===== src/rtl/fp_accum_pkg.sv =====
// Shared definitions for the floating-point accumulate path: default widths,
// data-word width derivation, the +0.0 constant and the frame-generator states.
package fp_accum_pkg;

  localparam int FRAC_WIDTH_DEF = 24;
  localparam int EXP_WIDTH_DEF  = 8;
  localparam int LEN_WIDTH_DEF  = 16;
  localparam int CNT_WIDTH_DEF  = 32;

  // Fraction field already carries the hidden bit, so word = frac + exp.
  function automatic int data_width(input int frac_w, input int exp_w);
    return frac_w + exp_w;
  endfunction

  localparam int DATA_WIDTH_DEF = data_width(FRAC_WIDTH_DEF, EXP_WIDTH_DEF);

  // +0.0 is the all-zero word in this format.
  localparam logic [DATA_WIDTH_DEF-1:0] FP_POS_ZERO = '0;

  typedef enum logic [1:0] {
    FG_IDLE   = 2'd0,
    FG_STREAM = 2'd1,
    FG_ZERO   = 2'd2
  } fg_state_e;

endpackage


===== src/rtl/accumulate_frame_gen.sv =====
// accumulate_frame_gen: turns a length command plus a valid/ready element
// stream into start/last/valid framing for the accumulator, with frame and
// element status counters.
// Build option ACCUM_ZERO_LEN_EN: a zero-length command emits a single +0.0
// word framed as start+last; without it the command is dropped and errOut
// pulses for one cycle.
module accumulate_frame_gen
  import fp_accum_pkg::*;
#(
  parameter int FRAC_WIDTH = FRAC_WIDTH_DEF,
  parameter int EXP_WIDTH  = EXP_WIDTH_DEF,
  parameter int LEN_WIDTH  = LEN_WIDTH_DEF,
  parameter int CNT_WIDTH  = CNT_WIDTH_DEF,
  localparam int DATA_WIDTH = data_width(FRAC_WIDTH, EXP_WIDTH)
) (
  input  logic                  clkIn,
  input  logic                  rstIn,
  input  logic                  cmdValidIn,
  output logic                  cmdReadyOut,
  input  logic [LEN_WIDTH-1:0]  cmdLenIn,
  input  logic                  elemValidIn,
  output logic                  elemReadyOut,
  input  logic [DATA_WIDTH-1:0] elemDataIn,
  output logic                  validOut,
  output logic                  startOut,
  output logic                  lastOut,
  output logic [DATA_WIDTH-1:0] dataOut,
  output logic                  busyOut,
  output logic [CNT_WIDTH-1:0]  frameCntOut,
  output logic [CNT_WIDTH-1:0]  elemCntOut,
  output logic                  errOut
);

  fg_state_e             r_state, w_state_nxt;
  logic [LEN_WIDTH-1:0]  r_rem, w_rem_nxt;
  logic                  r_first, w_first_nxt;
  logic                  r_valid, w_valid_nxt;
  logic                  r_start, w_start_nxt;
  logic                  r_last, w_last_nxt;
  logic                  r_err, w_err_nxt;
  logic [DATA_WIDTH-1:0] r_data, w_data_nxt;
  logic [CNT_WIDTH-1:0]  r_frame_cnt, w_frame_cnt_nxt;
  logic [CNT_WIDTH-1:0]  r_elem_cnt, w_elem_cnt_nxt;
  logic                  w_rem_is_one;

  // Ready is a pure function of state, so there is no valid->ready comb path.
  assign cmdReadyOut  = (r_state == FG_IDLE);
  assign elemReadyOut = (r_state == FG_STREAM);
  assign busyOut      = (r_state != FG_IDLE);

  assign validOut    = r_valid;
  assign startOut    = r_start;
  assign lastOut     = r_last;
  assign dataOut     = r_data;
  assign frameCntOut = r_frame_cnt;
  assign elemCntOut  = r_elem_cnt;
  assign errOut      = r_err;

  assign w_rem_is_one = (r_rem == LEN_WIDTH'(1));

  // Next-state and next-output decode; output strobes default low each cycle.
  always_comb begin
    w_state_nxt     = r_state;
    w_rem_nxt       = r_rem;
    w_first_nxt     = r_first;
    w_valid_nxt     = 1'b0;
    w_start_nxt     = 1'b0;
    w_last_nxt      = 1'b0;
    w_err_nxt       = 1'b0;
    w_data_nxt      = r_data;
    w_frame_cnt_nxt = r_frame_cnt;
    w_elem_cnt_nxt  = r_elem_cnt;
    case (r_state)
      FG_IDLE: begin
        if (cmdValidIn) begin
          if (cmdLenIn != '0) begin
            w_rem_nxt   = cmdLenIn;
            w_first_nxt = 1'b1;
            w_state_nxt = FG_STREAM;
          end else begin
`ifdef ACCUM_ZERO_LEN_EN
            w_state_nxt = FG_ZERO;
`else
            w_err_nxt   = 1'b1;
`endif
          end
        end
      end
      FG_STREAM: begin
        if (elemValidIn) begin
          w_valid_nxt    = 1'b1;
          w_data_nxt     = elemDataIn;
          w_start_nxt    = r_first;
          w_last_nxt     = w_rem_is_one;
          w_first_nxt    = 1'b0;
          w_rem_nxt      = r_rem - LEN_WIDTH'(1);
          w_elem_cnt_nxt = r_elem_cnt + CNT_WIDTH'(1);
          if (w_rem_is_one) begin
            w_frame_cnt_nxt = r_frame_cnt + CNT_WIDTH'(1);
            w_state_nxt     = FG_IDLE;
          end
        end
      end
      FG_ZERO: begin
        // Empty vector: hand the accumulator one +0.0 so it still yields a result.
        w_valid_nxt     = 1'b1;
        w_data_nxt      = DATA_WIDTH'(FP_POS_ZERO);
        w_start_nxt     = 1'b1;
        w_last_nxt      = 1'b1;
        w_elem_cnt_nxt  = r_elem_cnt + CNT_WIDTH'(1);
        w_frame_cnt_nxt = r_frame_cnt + CNT_WIDTH'(1);
        w_state_nxt     = FG_IDLE;
      end
      default: w_state_nxt = FG_IDLE;
    endcase
  end

  // State register; reset abandons any partial vector.
  always_ff @(posedge clkIn) begin
    if (!rstIn) r_state <= FG_IDLE;
    else        r_state <= w_state_nxt;
  end

  // Registered outputs, remaining-count tracker and status counters.
  always_ff @(posedge clkIn) begin
    if (!rstIn) begin
      r_rem       <= '0;
      r_first     <= 1'b0;
      r_valid     <= 1'b0;
      r_start     <= 1'b0;
      r_last      <= 1'b0;
      r_err       <= 1'b0;
      r_data      <= '0;
      r_frame_cnt <= '0;
      r_elem_cnt  <= '0;
    end else begin
      r_rem       <= w_rem_nxt;
      r_first     <= w_first_nxt;
      r_valid     <= w_valid_nxt;
      r_start     <= w_start_nxt;
      r_last      <= w_last_nxt;
      r_err       <= w_err_nxt;
      r_data      <= w_data_nxt;
      r_frame_cnt <= w_frame_cnt_nxt;
      r_elem_cnt  <= w_elem_cnt_nxt;
    end
  end

endmodule


===== config.mk =====
export PLATFORM = ihp-sg13g2
export DESIGN_NAME = accumulate_frame_gen
export DESIGN_NICKNAME = d
export VERILOG_FILES = /design/src/rtl/fp_accum_pkg.sv /design/src/rtl/accumulate_frame_gen.sv
export SDC_FILE = /design/constraint.sdc
export NUM_CORES = 1
export LEC_CHECK = 0
export BUFFER_PORTS_ARGS = -buffer_cell sg13g2_buf_1
export CAP_MARGIN = 40
export CORE_ASPECT_RATIO = 0.9
export CORE_MARGIN = 22
export CORE_UTILIZATION = 50
export DETAILED_ROUTE_END_ITERATION = 12
export GPL_TIMING_DRIVEN = 0
export PLACE_DENSITY = 0.9
export SYNTH_ARGS = -nofsm -noshare
export SYNTH_HDL_FRONTEND = slang
export SYNTH_SLANG_ARGS = --single-unit

===== constraint.sdc =====
create_clock -name clkIn -period 1.3 [get_ports clkIn]
set_input_delay 0.26 -clock clkIn [delete_from_list [all_inputs] [get_ports clkIn]]
set_output_delay 0.26 -clock clkIn [all_outputs]
set_load 0.01 [all_outputs]

=== Yosys cells after proc, flatten, opt, wreduce, memory -nomap -nowiden ===
Cells that the tools add are included.

* Register bits after elaboration: 119
* Bits in latches: 0
* RAM bits: 0
* Bits in read-only memories: 0
* Input bits: 52
* Output and inout bits: 103
* Logic and storage cells: 57
* Memories kept: 0

* $add $sub $neg: 3
* $mul: 0
* Div/mod/pow operators: 0
* Order comparisons: 0
* Equality and inequality tests: 7
* Shifts and indexed selects: 0
* Mux-type cells: 27
* Bitwise operators: 0
* Reduce and logical (&&, ||, !) cells: 10

{| class="wikitable"
|+ Operators with widths
! cell !! number
|-
| 32-bit one-hot mux with 2 select lines || 3
|-
| 32-bit two-way mux || 4
|-
| 32-bit by 1-bit adder with 32-bit output, second input constant || 2
|-
| 16-bit two-way mux || 3
|-
| 16-bit one-hot mux with 2 select lines || 1
|-
| 16-bit by 1-bit == test with 1-bit output, second input constant || 1
|-
| 16-bit nonzero test || 1
|-
| 16-bit by 1-bit subtractor with 16-bit output, second input constant || 1
|-
| 2-bit two-way mux || 4
|-
| 1-bit one-hot mux with 2 select lines || 4
|-
| 4-bit AND reduction || 2
|-
| 1-bit two-way mux || 7
|-
| 3-bit AND reduction || 2
|-
| 2-bit nonzero test || 3
|-
| 2-bit by 1-bit inequality test with 1-bit output, second input constant || 2
|-
| 2-bit inequality test, second input constant || 2
|-
| 2-bit one-hot mux with 2 select lines || 1
|-
| 2-bit by 1-bit == test with 1-bit output, second input constant || 1
|-
| 2-bit == test, second input constant || 1
|-
| 2-bit logical NOT || 1
|-
| 2-bit AND reduction || 1
|}

=== Depth between registers and ports, before layout ===
Gate-level depths: netlist (run 1).

* Depth after elaboration: 4
* Mapped depth: 7
* Gate-level depth less buffers: 5

=== Worst setup path after synthesis (run 1) ===
Ideal clock, no wire load.

* Kind: input to register
* From: in elemValidIn
* To: reg r_frame_cnt[18] (netlist: frameCntOut[18])
* Library setup time: 122 ps
* Data arrival time: 1,196 ps
* Data required time: 1,178 ps
* Slack: -18 ps
* Cell stages on the path: 7
* Path buffers: 2
* Cell sequence: buf_8 > nor2b_1 > and4_1 > nand4_1 > buf_2 > nor3_1 > mux2_1

* Longest elaborated chain between the ends: 2

{| class="wikitable"
|+ RTL lines
! item !! line !! text
|-
| from (decl) || accumulate_frame_gen.sv:21 || <nowiki>input logic elemValidIn,</nowiki>
|-
| 2-bit inequality test (no line) || -- ||
|-
| 3-bit AND reduction (no line) || -- ||
|-
| to (signal assigned) || accumulate_frame_gen.sv:144 || <nowiki>r_frame_cnt <= w_frame_cnt_nxt;</nowiki>
|-
| to (decl) || accumulate_frame_gen.sv:42 || <nowiki>logic [CNT_WIDTH-1:0] r_frame_cnt, w_frame_cnt_nxt;</nowiki>
|}

Every way passes these cells.
A chain may end at the register's enable or synchronous reset.

=== Worst setup path after layout (run 1) ===
* From: reg r_rem[4]
* To: reg r_frame_cnt[29] (netlist: frameCntOut[29])

* Longest elaborated chain between the ends: 3

{| class="wikitable"
|+ RTL lines
! item !! line !! text
|-
| from (decl) || accumulate_frame_gen.sv:35 || <nowiki>logic [LEN_WIDTH-1:0] r_rem, w_rem_nxt;</nowiki>
|-
| from (signal assigned) || accumulate_frame_gen.sv:137 || <nowiki>r_rem <= w_rem_nxt;</nowiki>
|-
| 16-bit by 1-bit == test with 1-bit output || accumulate_frame_gen.sv:59 || <nowiki>assign w_rem_is_one = (r_rem == LEN_WIDTH'(1));</nowiki>
|-
| 2-bit by 1-bit inequality test with 1-bit output (no line) || -- ||
|-
| 3-bit AND reduction (no line) || -- ||
|}

Every way passes these cells.

==> run metrics, run 1 <==
outcome=finished, violations left; failing checks=max-fanout violations, negative setup slack; Max-Cap Viols=0; Main synth FF type=dfrbpq_1; maximum VDD drop=17540 uV; final hold vios=0; CTS tree=done; # rows=37; WL final=about 33 mm; n_taps=0; Tmin final=1.464 ns; Max Slew Vio Count=0; die area=0.03801 mm^2; GR Metal2 Demand/Resource=between 20 and 30%; Post-synth top cells=118 x dfrbpq_1, 103 x nand2_1, 71 x nor2_1; gr ovfl total=0; Die Span X=203.1 um; CTS clock-pin slew for the worst setup and hold paths=0.02 ns; Clk Latency, worst-skew pair=roughly 0.37 ns; count leader, synth=dfrbpq_1; Worst Setup End Kind=flop; Setup Skew=0.01988 ns; vias per inst=5.989; Critical Path, Cell by Cell=buf_1 -> buf_2 -> inv_1 -> nand3_1 -> or4_1 -> buf_8 -> buf_16 -> or3_1 -> a21oi_2; Crit path required time=1.54 ns; area grow syn2layout=47.02%; Crit Path Class=flop to flop; fin crit share=112.6%; share of the synthesized area in the top cell type=50.77%; worst slew pin tran=roughly 0.27 ns; cells after synthesis=between 700 and 800; TritonCTS buffer count=49; drt pass-1 iters=5; delay-heaviest family, CP=buffers and inverters; Iter 0 DRT Violations=584; slowest CP cell=or4_1; Post-Syn Area=0.01139 mm^2; Worst Setup Slack, final=-0.1644 ns; Synth cell types=35; Leakage=about 480 nW; vias in the first global route=roughly 6400; pre-CTS WS=-0.5614 ns; RSZ-0062 raised after global routing=true; max-fanout violation count=1; antenna violations before repair=0; final setup vio count=48; gr busiest metal=Metal2; PortBufs=152; Synth warnings=1; Pwr Total=11.08 mW; DRC violations left=0; largest area contributor in the netlist=dfrbpq_1; Global Route Usage Sum=10.90%; via count=approximately 6900; Avg Cell Area, Syn=16.15 um^2; post-route antenna net violation count=0; io pins=155; #FFs+latches synth=approximately 120; clock tree buffer depth=3; die height=187.2 um; largest net degree at the start of global routing=17; H-tree depth=5; final hold slack=0.05372 ns; share of cells above drive strength 1=approximately 16%; fmax=682.9 MHz; max incr delay on CP=0.22 ns; Pwr Density=661.9 mW/mm^2; crit path launch type=flop; Initial Utilization=roughly half; register area share after synthesis=50.77%; Ant. Diodes=0; routing usage on Metal3=15.24%; wire per inst=28.75 um; Root Buffer=buf_8; max_slew headroom=89.38%; CP Max Fanout=8; Buf/Inv on CP=5; worst hold-check path type=primary input to flop; dpl hpwl=21.43 mm; Metal4 Use GR=0.5183%; largest cells by area after synthesis=dfrbpq_1 51%, nand2_1 6.6%, a21oi_1 5.3%, nor2_1 4.5%, mux2_1 3.5%; GP Congestion=roughly 0.56; Core Footprint=0.02222 mm^2; Final nets=1194; clock sinks=118; first-pass GRT wire length=46.66 mm; CP arrival=between 1.5 and 2 ns
## per-stage QoR
stage | setup TNS (ns) | instance area [um^2] | util (%) | instances
final | -3.173 | 16740 | 75.34 | 1150
after global routing | -6.705 | 16740 | 75.34 | 1150
after CTS | -1.396 | 16120 | 72.54 | 1116
after detailed placement | -35.18 | 13630 | 61.32 | 1013
after global placement | -10.16 | 13340 | 60.05 | 974
after floorplan | 0 | 12240 | - | 822
## area by class of cell
cell class	count	area, um^2
Clock buffer	49	1504
Tie cell	118	856.4
Sequential cell	118	5810
Inverter	29	186.9
Timing Repair Buffer	277	2622
Multi-Input combinational cell	507	5282
Buffer	42	426.4
Clock inverter	10	54.43
Fill cell	884	5479
## registers in the layout, summed over array words and instances, names as in the netlist, 16 cells and up
register and flops:
dataOut 32, frameCntOut 32, r_rem 16, elemCntOut 32
## repair_timing
action,in CTS,in global routing
pin swaps,55,44
cloned,0,0
hold buffers,0,0
setup buffers,53,41
gates resized for setup,104,62
endpoints found under the setup margin,100,102
## layer usage
metal / routed length, um / vias to the layer above
Metal5: 9 / -
Metal4: 2665 / 4
Metal3: 12700 / 437
Metal2: 17690 / 3150
Metal1: - / 3296
## cells by family after synthesis
| group | count (synthesis) | share of synthesized area (%) |
|---|---|---|
| flip-flops | 118 | 50.77 |
| other | 1 | 0.06374 |
| buffers and inverters | 79 | 5.481 |
| multiplexers | 22 | 3.506 |
| XOR/XNOR | 26 | 3.314 |
| AO/OA/AOI/OAI | 117 | 9.781 |
| AND/OR/NAND/NOR | 342 | 27.09 |
## power by group
group          internal [mW]  switching [mW]
clock                   3.66            1.48
sequential              5.05          0.0564
combinational          0.355           0.476
## cells in the final DEF (no fill, tap or decap), drive strengths merged
cell,synthesis,routed
a21oi,66,66
a21o,4,4
mux2,22,22
a22oi,9,9
tiehi,1,118
and4,5,5
nor2,72,72
xnor2,12,12
and2,23,23
xor2,14,14
nand2b,6,6
nor4,22,22
nand2,103,103
nand3,27,27
o21ai,34,34
nor2b,4,4
inv,29,39
and3,5,5
nand4,23,23
nand3b,3,3
a221oi,4,4
buf,50,368
or2,4,4
or3,14,14
dfrbpq,118,118
or4,8,8
nor3,23,23
## final timing paths
| kind | start | end | slack, ns | cells after the start |
|---|---|---|---|---|
| hold / removal | elemDataIn[21] | dataOut[21] | 0.05 | 3 |
| hold reg to reg | r_first | startOut | 0.29 | 1 |
| setup reg to reg | r_rem[4] | frameCntOut[29] | -0.16 | 9 |
| setup / recovery | r_rem[4] | frameCntOut[29] | -0.16 | 9 |
## worst reg2reg max path: cells and delay by family (launching register included)
family                 cells  stage delay, ns
buffers and inverters      5            0.57
and+or+nand+nor            3            0.54
DFF                        1            0.16
AOI/OAI and AO/OA          1            0.07
(Power assumes the default switching activity.)
==> run 2, diff against run 1 <==
--- a/config.mk
+++ b/config.mk
@@ -17,2 +17,3 @@
 export SYNTH_HDL_FRONTEND = slang
 export SYNTH_SLANG_ARGS = --single-unit
+export TNS_END_PERCENT = 5
==> constraint.sdc (replaced) <==
create_clock -name clkIn -period 1.3 [get_ports clkIn]
set_input_delay 0.195 -clock clkIn [delete_from_list [all_inputs] [get_ports clkIn]]
set_output_delay 0.195 -clock clkIn [all_outputs]
set_load 0.01 [all_outputs]
==> run 2 against run 1 <==
Clock power up 0.8%. Register-to-register slack gained 0.04 ns. Highest routed layer is now Metal4. Setup slack gained 0.040 ns. Largest cell class unchanged. The flow still finishes with violations (max-fanout violations, negative setup slack). Fmax grew 2.8%.
==> run metrics, run 2 (synthesis gave the netlist of run 1 again) <==
via count=6779 (-1.6%); wire per inst=28.63 um (-0.43%); outcome=finished, violations left; Logic pwr share=6.9% (-0.6 points); fmax=702.2 MHz (+2.8%); antenna violations before repair=0 (unchanged); clock power share=46.9% (+0.4 points); clock sinks=118 (unchanged); Final Cell Area=0.01652 mm^2 (-1.3%); Leakage=489.7 nW (+2.1%); Die Span X=203.1 um (unchanged); Crit path required time=1.54 ns (about the same); Int Pwr=9.032 mW (-0.36%); CP arrival=1.66 ns (-0.05 ns); vias in the first global route=6359 (-0.079%); WL Metal3=12.80 mm (+0.83%); DRT Metal2 WL=17.32 mm (-2.1%); first-pass GRT wire length=46.44 mm (-0.48%); Ant. Diodes=0 (unchanged); RSZ-0062 raised after global routing=true; share of cells above drive strength 1=14.66% (-1.4 points); largest net degree at the start of global routing=17 (unchanged); final setup vio count=52 (+8.3%); worst slew pin tran=0.2786 ns (+0.01243 ns); dpl hpwl=21.29 mm (-0.65%); crit path launch type=flop; n_taps=0 (unchanged); Flop pwr share=46.2% (+0.2 points); Worst Setup End Kind=flop; Global Route Usage Sum=10.80% (-0.095 points); H-tree depth=5 (unchanged); maximum VDD drop=26330 uV (+50%); PortBufs=152 (unchanged); Initial Utilization=51.25% (unchanged); die height=187.2 um (unchanged); post-route antenna net violation count=0 (unchanged); die area=0.03801 mm^2 (unchanged); Clk Latency, worst-skew pair=0.37 ns (about the same); commonest non-fill, non-tap cell in the layout=buf_1; TritonCTS buffer count=49 (unchanged); area grow syn2layout=45.09%; final hold slack=0.01990 ns (-0.03382 ns); max-fanout violation count=1 (unchanged); CTS clock-pin slew for the worst setup and hold paths=0.02 ns (about the same); Final nets=1183 (-0.92%); failing checks=max-fanout violations, negative setup slack; P_sw=2.016 mW (about the same); CTS tree=done; switching portion of total power=18.24% (+0.049 points); Tmin final=1.424 ns (-0.04023 ns); GP Congestion=0.5639 (+0.50%); DRC violations left=0 (unchanged); post-place instance area=0.01362 mm^2 (about the same); gr ovfl total=0 (unchanged); fin crit share=109.5% (-3.1 points); Max-Cap Viols=0 (unchanged); max_slew headroom=88.89% (-0.50 points); Iter 0 DRT Violations=517 (-11%); clock tree buffer depth=3 (unchanged); worst hold-check path type=primary input to flop; WL final=32.61 mm (-1.4%); Max Slew Vio Count=0 (unchanged); drt pass-1 iters=5 (unchanged); Pwr Total=11.05 mW (-0.30%); vias per inst=5.952 (-0.62%); io pins=155 (unchanged); CP Max Fanout=8 (unchanged); Worst Setup Slack, final=-0.1241 ns (+0.04023 ns); Setup Skew=0.009376 ns (-0.01051 ns); Crit Path Class=flop to flop; final hold vios=0 (unchanged); Root Buffer=buf_8; # rows=37 (unchanged); Core Footprint=0.02222 mm^2 (unchanged); Pwr Density=668.7 mW/mm^2 (+1.0%); commonest non-fill, non-tap cells in the layout=230 x buf_1, 118 x tiehi, 102 x dfrbpq_1; Metal4 WL=2.480 mm (-6.9%)
run 2: timing repair:
action                                  CTS  global route
setup buffers                            33            21
pin swaps                                38            33
hold endpoints to repair                 21             1
endpoints found under the setup margin   99            98
hold buffers                             21             1
resized for setup                        75            56
run 2: stage by stage:
| stage | util (%) | cells | TNS [ns] | setup slack [ns] |
|---|---|---|---|---|
| after global placement | 60.03 | 974 | -6.989 | -0.2549 |
| final | 74.35 | 1139 | -3.176 | -0.1241 |
| after detailed placement | 61.30 | 1013 | -29.83 | -0.5614 |
| after floorplan | - | 822 | 0 | 0.01120 |
| after CTS | 72.56 | 1122 | -3.502 | -0.1410 |
| after global routing | 74.35 | 1139 | -7.785 | -0.2291 |
run 2: layer usage:
layer	vias to the layer above	global-route usage, %	share of wire (%)
Metal2	3103	30.01	53
Metal5	-	0	0
Metal1	3272	-	-
Metal3	404	14.89	39
Metal4	0	0.4339	7.6
run 2: worst paths after layout:
kind	from	endpoint	slack [ns]	cells after the start
worst min-delay path	elemDataIn[19]	dataOut[19]	0.02	3
worst max register to register	r_rem[8]	frameCntOut[27]	-0.12	8
worst max-delay path	r_rem[8]	frameCntOut[27]	-0.12	8
worst min register to register	r_first	startOut	0.28	1
run 2: layout make-up:
type	count	area (um^2)
fill	891	5699
tie	118	856.4
buffer	44	442.7
multi-input combinational	507	5253
clock inverter	10	54.43
clock buffer	49	1504
sequential	118	5810
timing repair buffer	264	2439
inverter	29	163.3
run 2: power groups by stage:
stage / Combinational (mW) / Sequential (mW) / Clock (mW)
floorplan: 0.375 / 5.12 / 0
global placement: 0.544 / 5.11 / 0
detailed placement: 0.591 / 5.12 / 0
CTS: 0.700 / 5.09 / 5.16
global route: 0.818 / 5.10 / 5.41
finish: 0.760 / 5.10 / 5.19
run 2: worst max-delay path: stages (launching register included):
cell	delay (ns)
dfrbpq_2	0.21
nor4_2	0.22
nand3_1	0.16
buf_1	0.10
or4_1	0.20
buf_4	0.10
buf_8	0.09
or3_1	0.14
a21oi_1	0.07
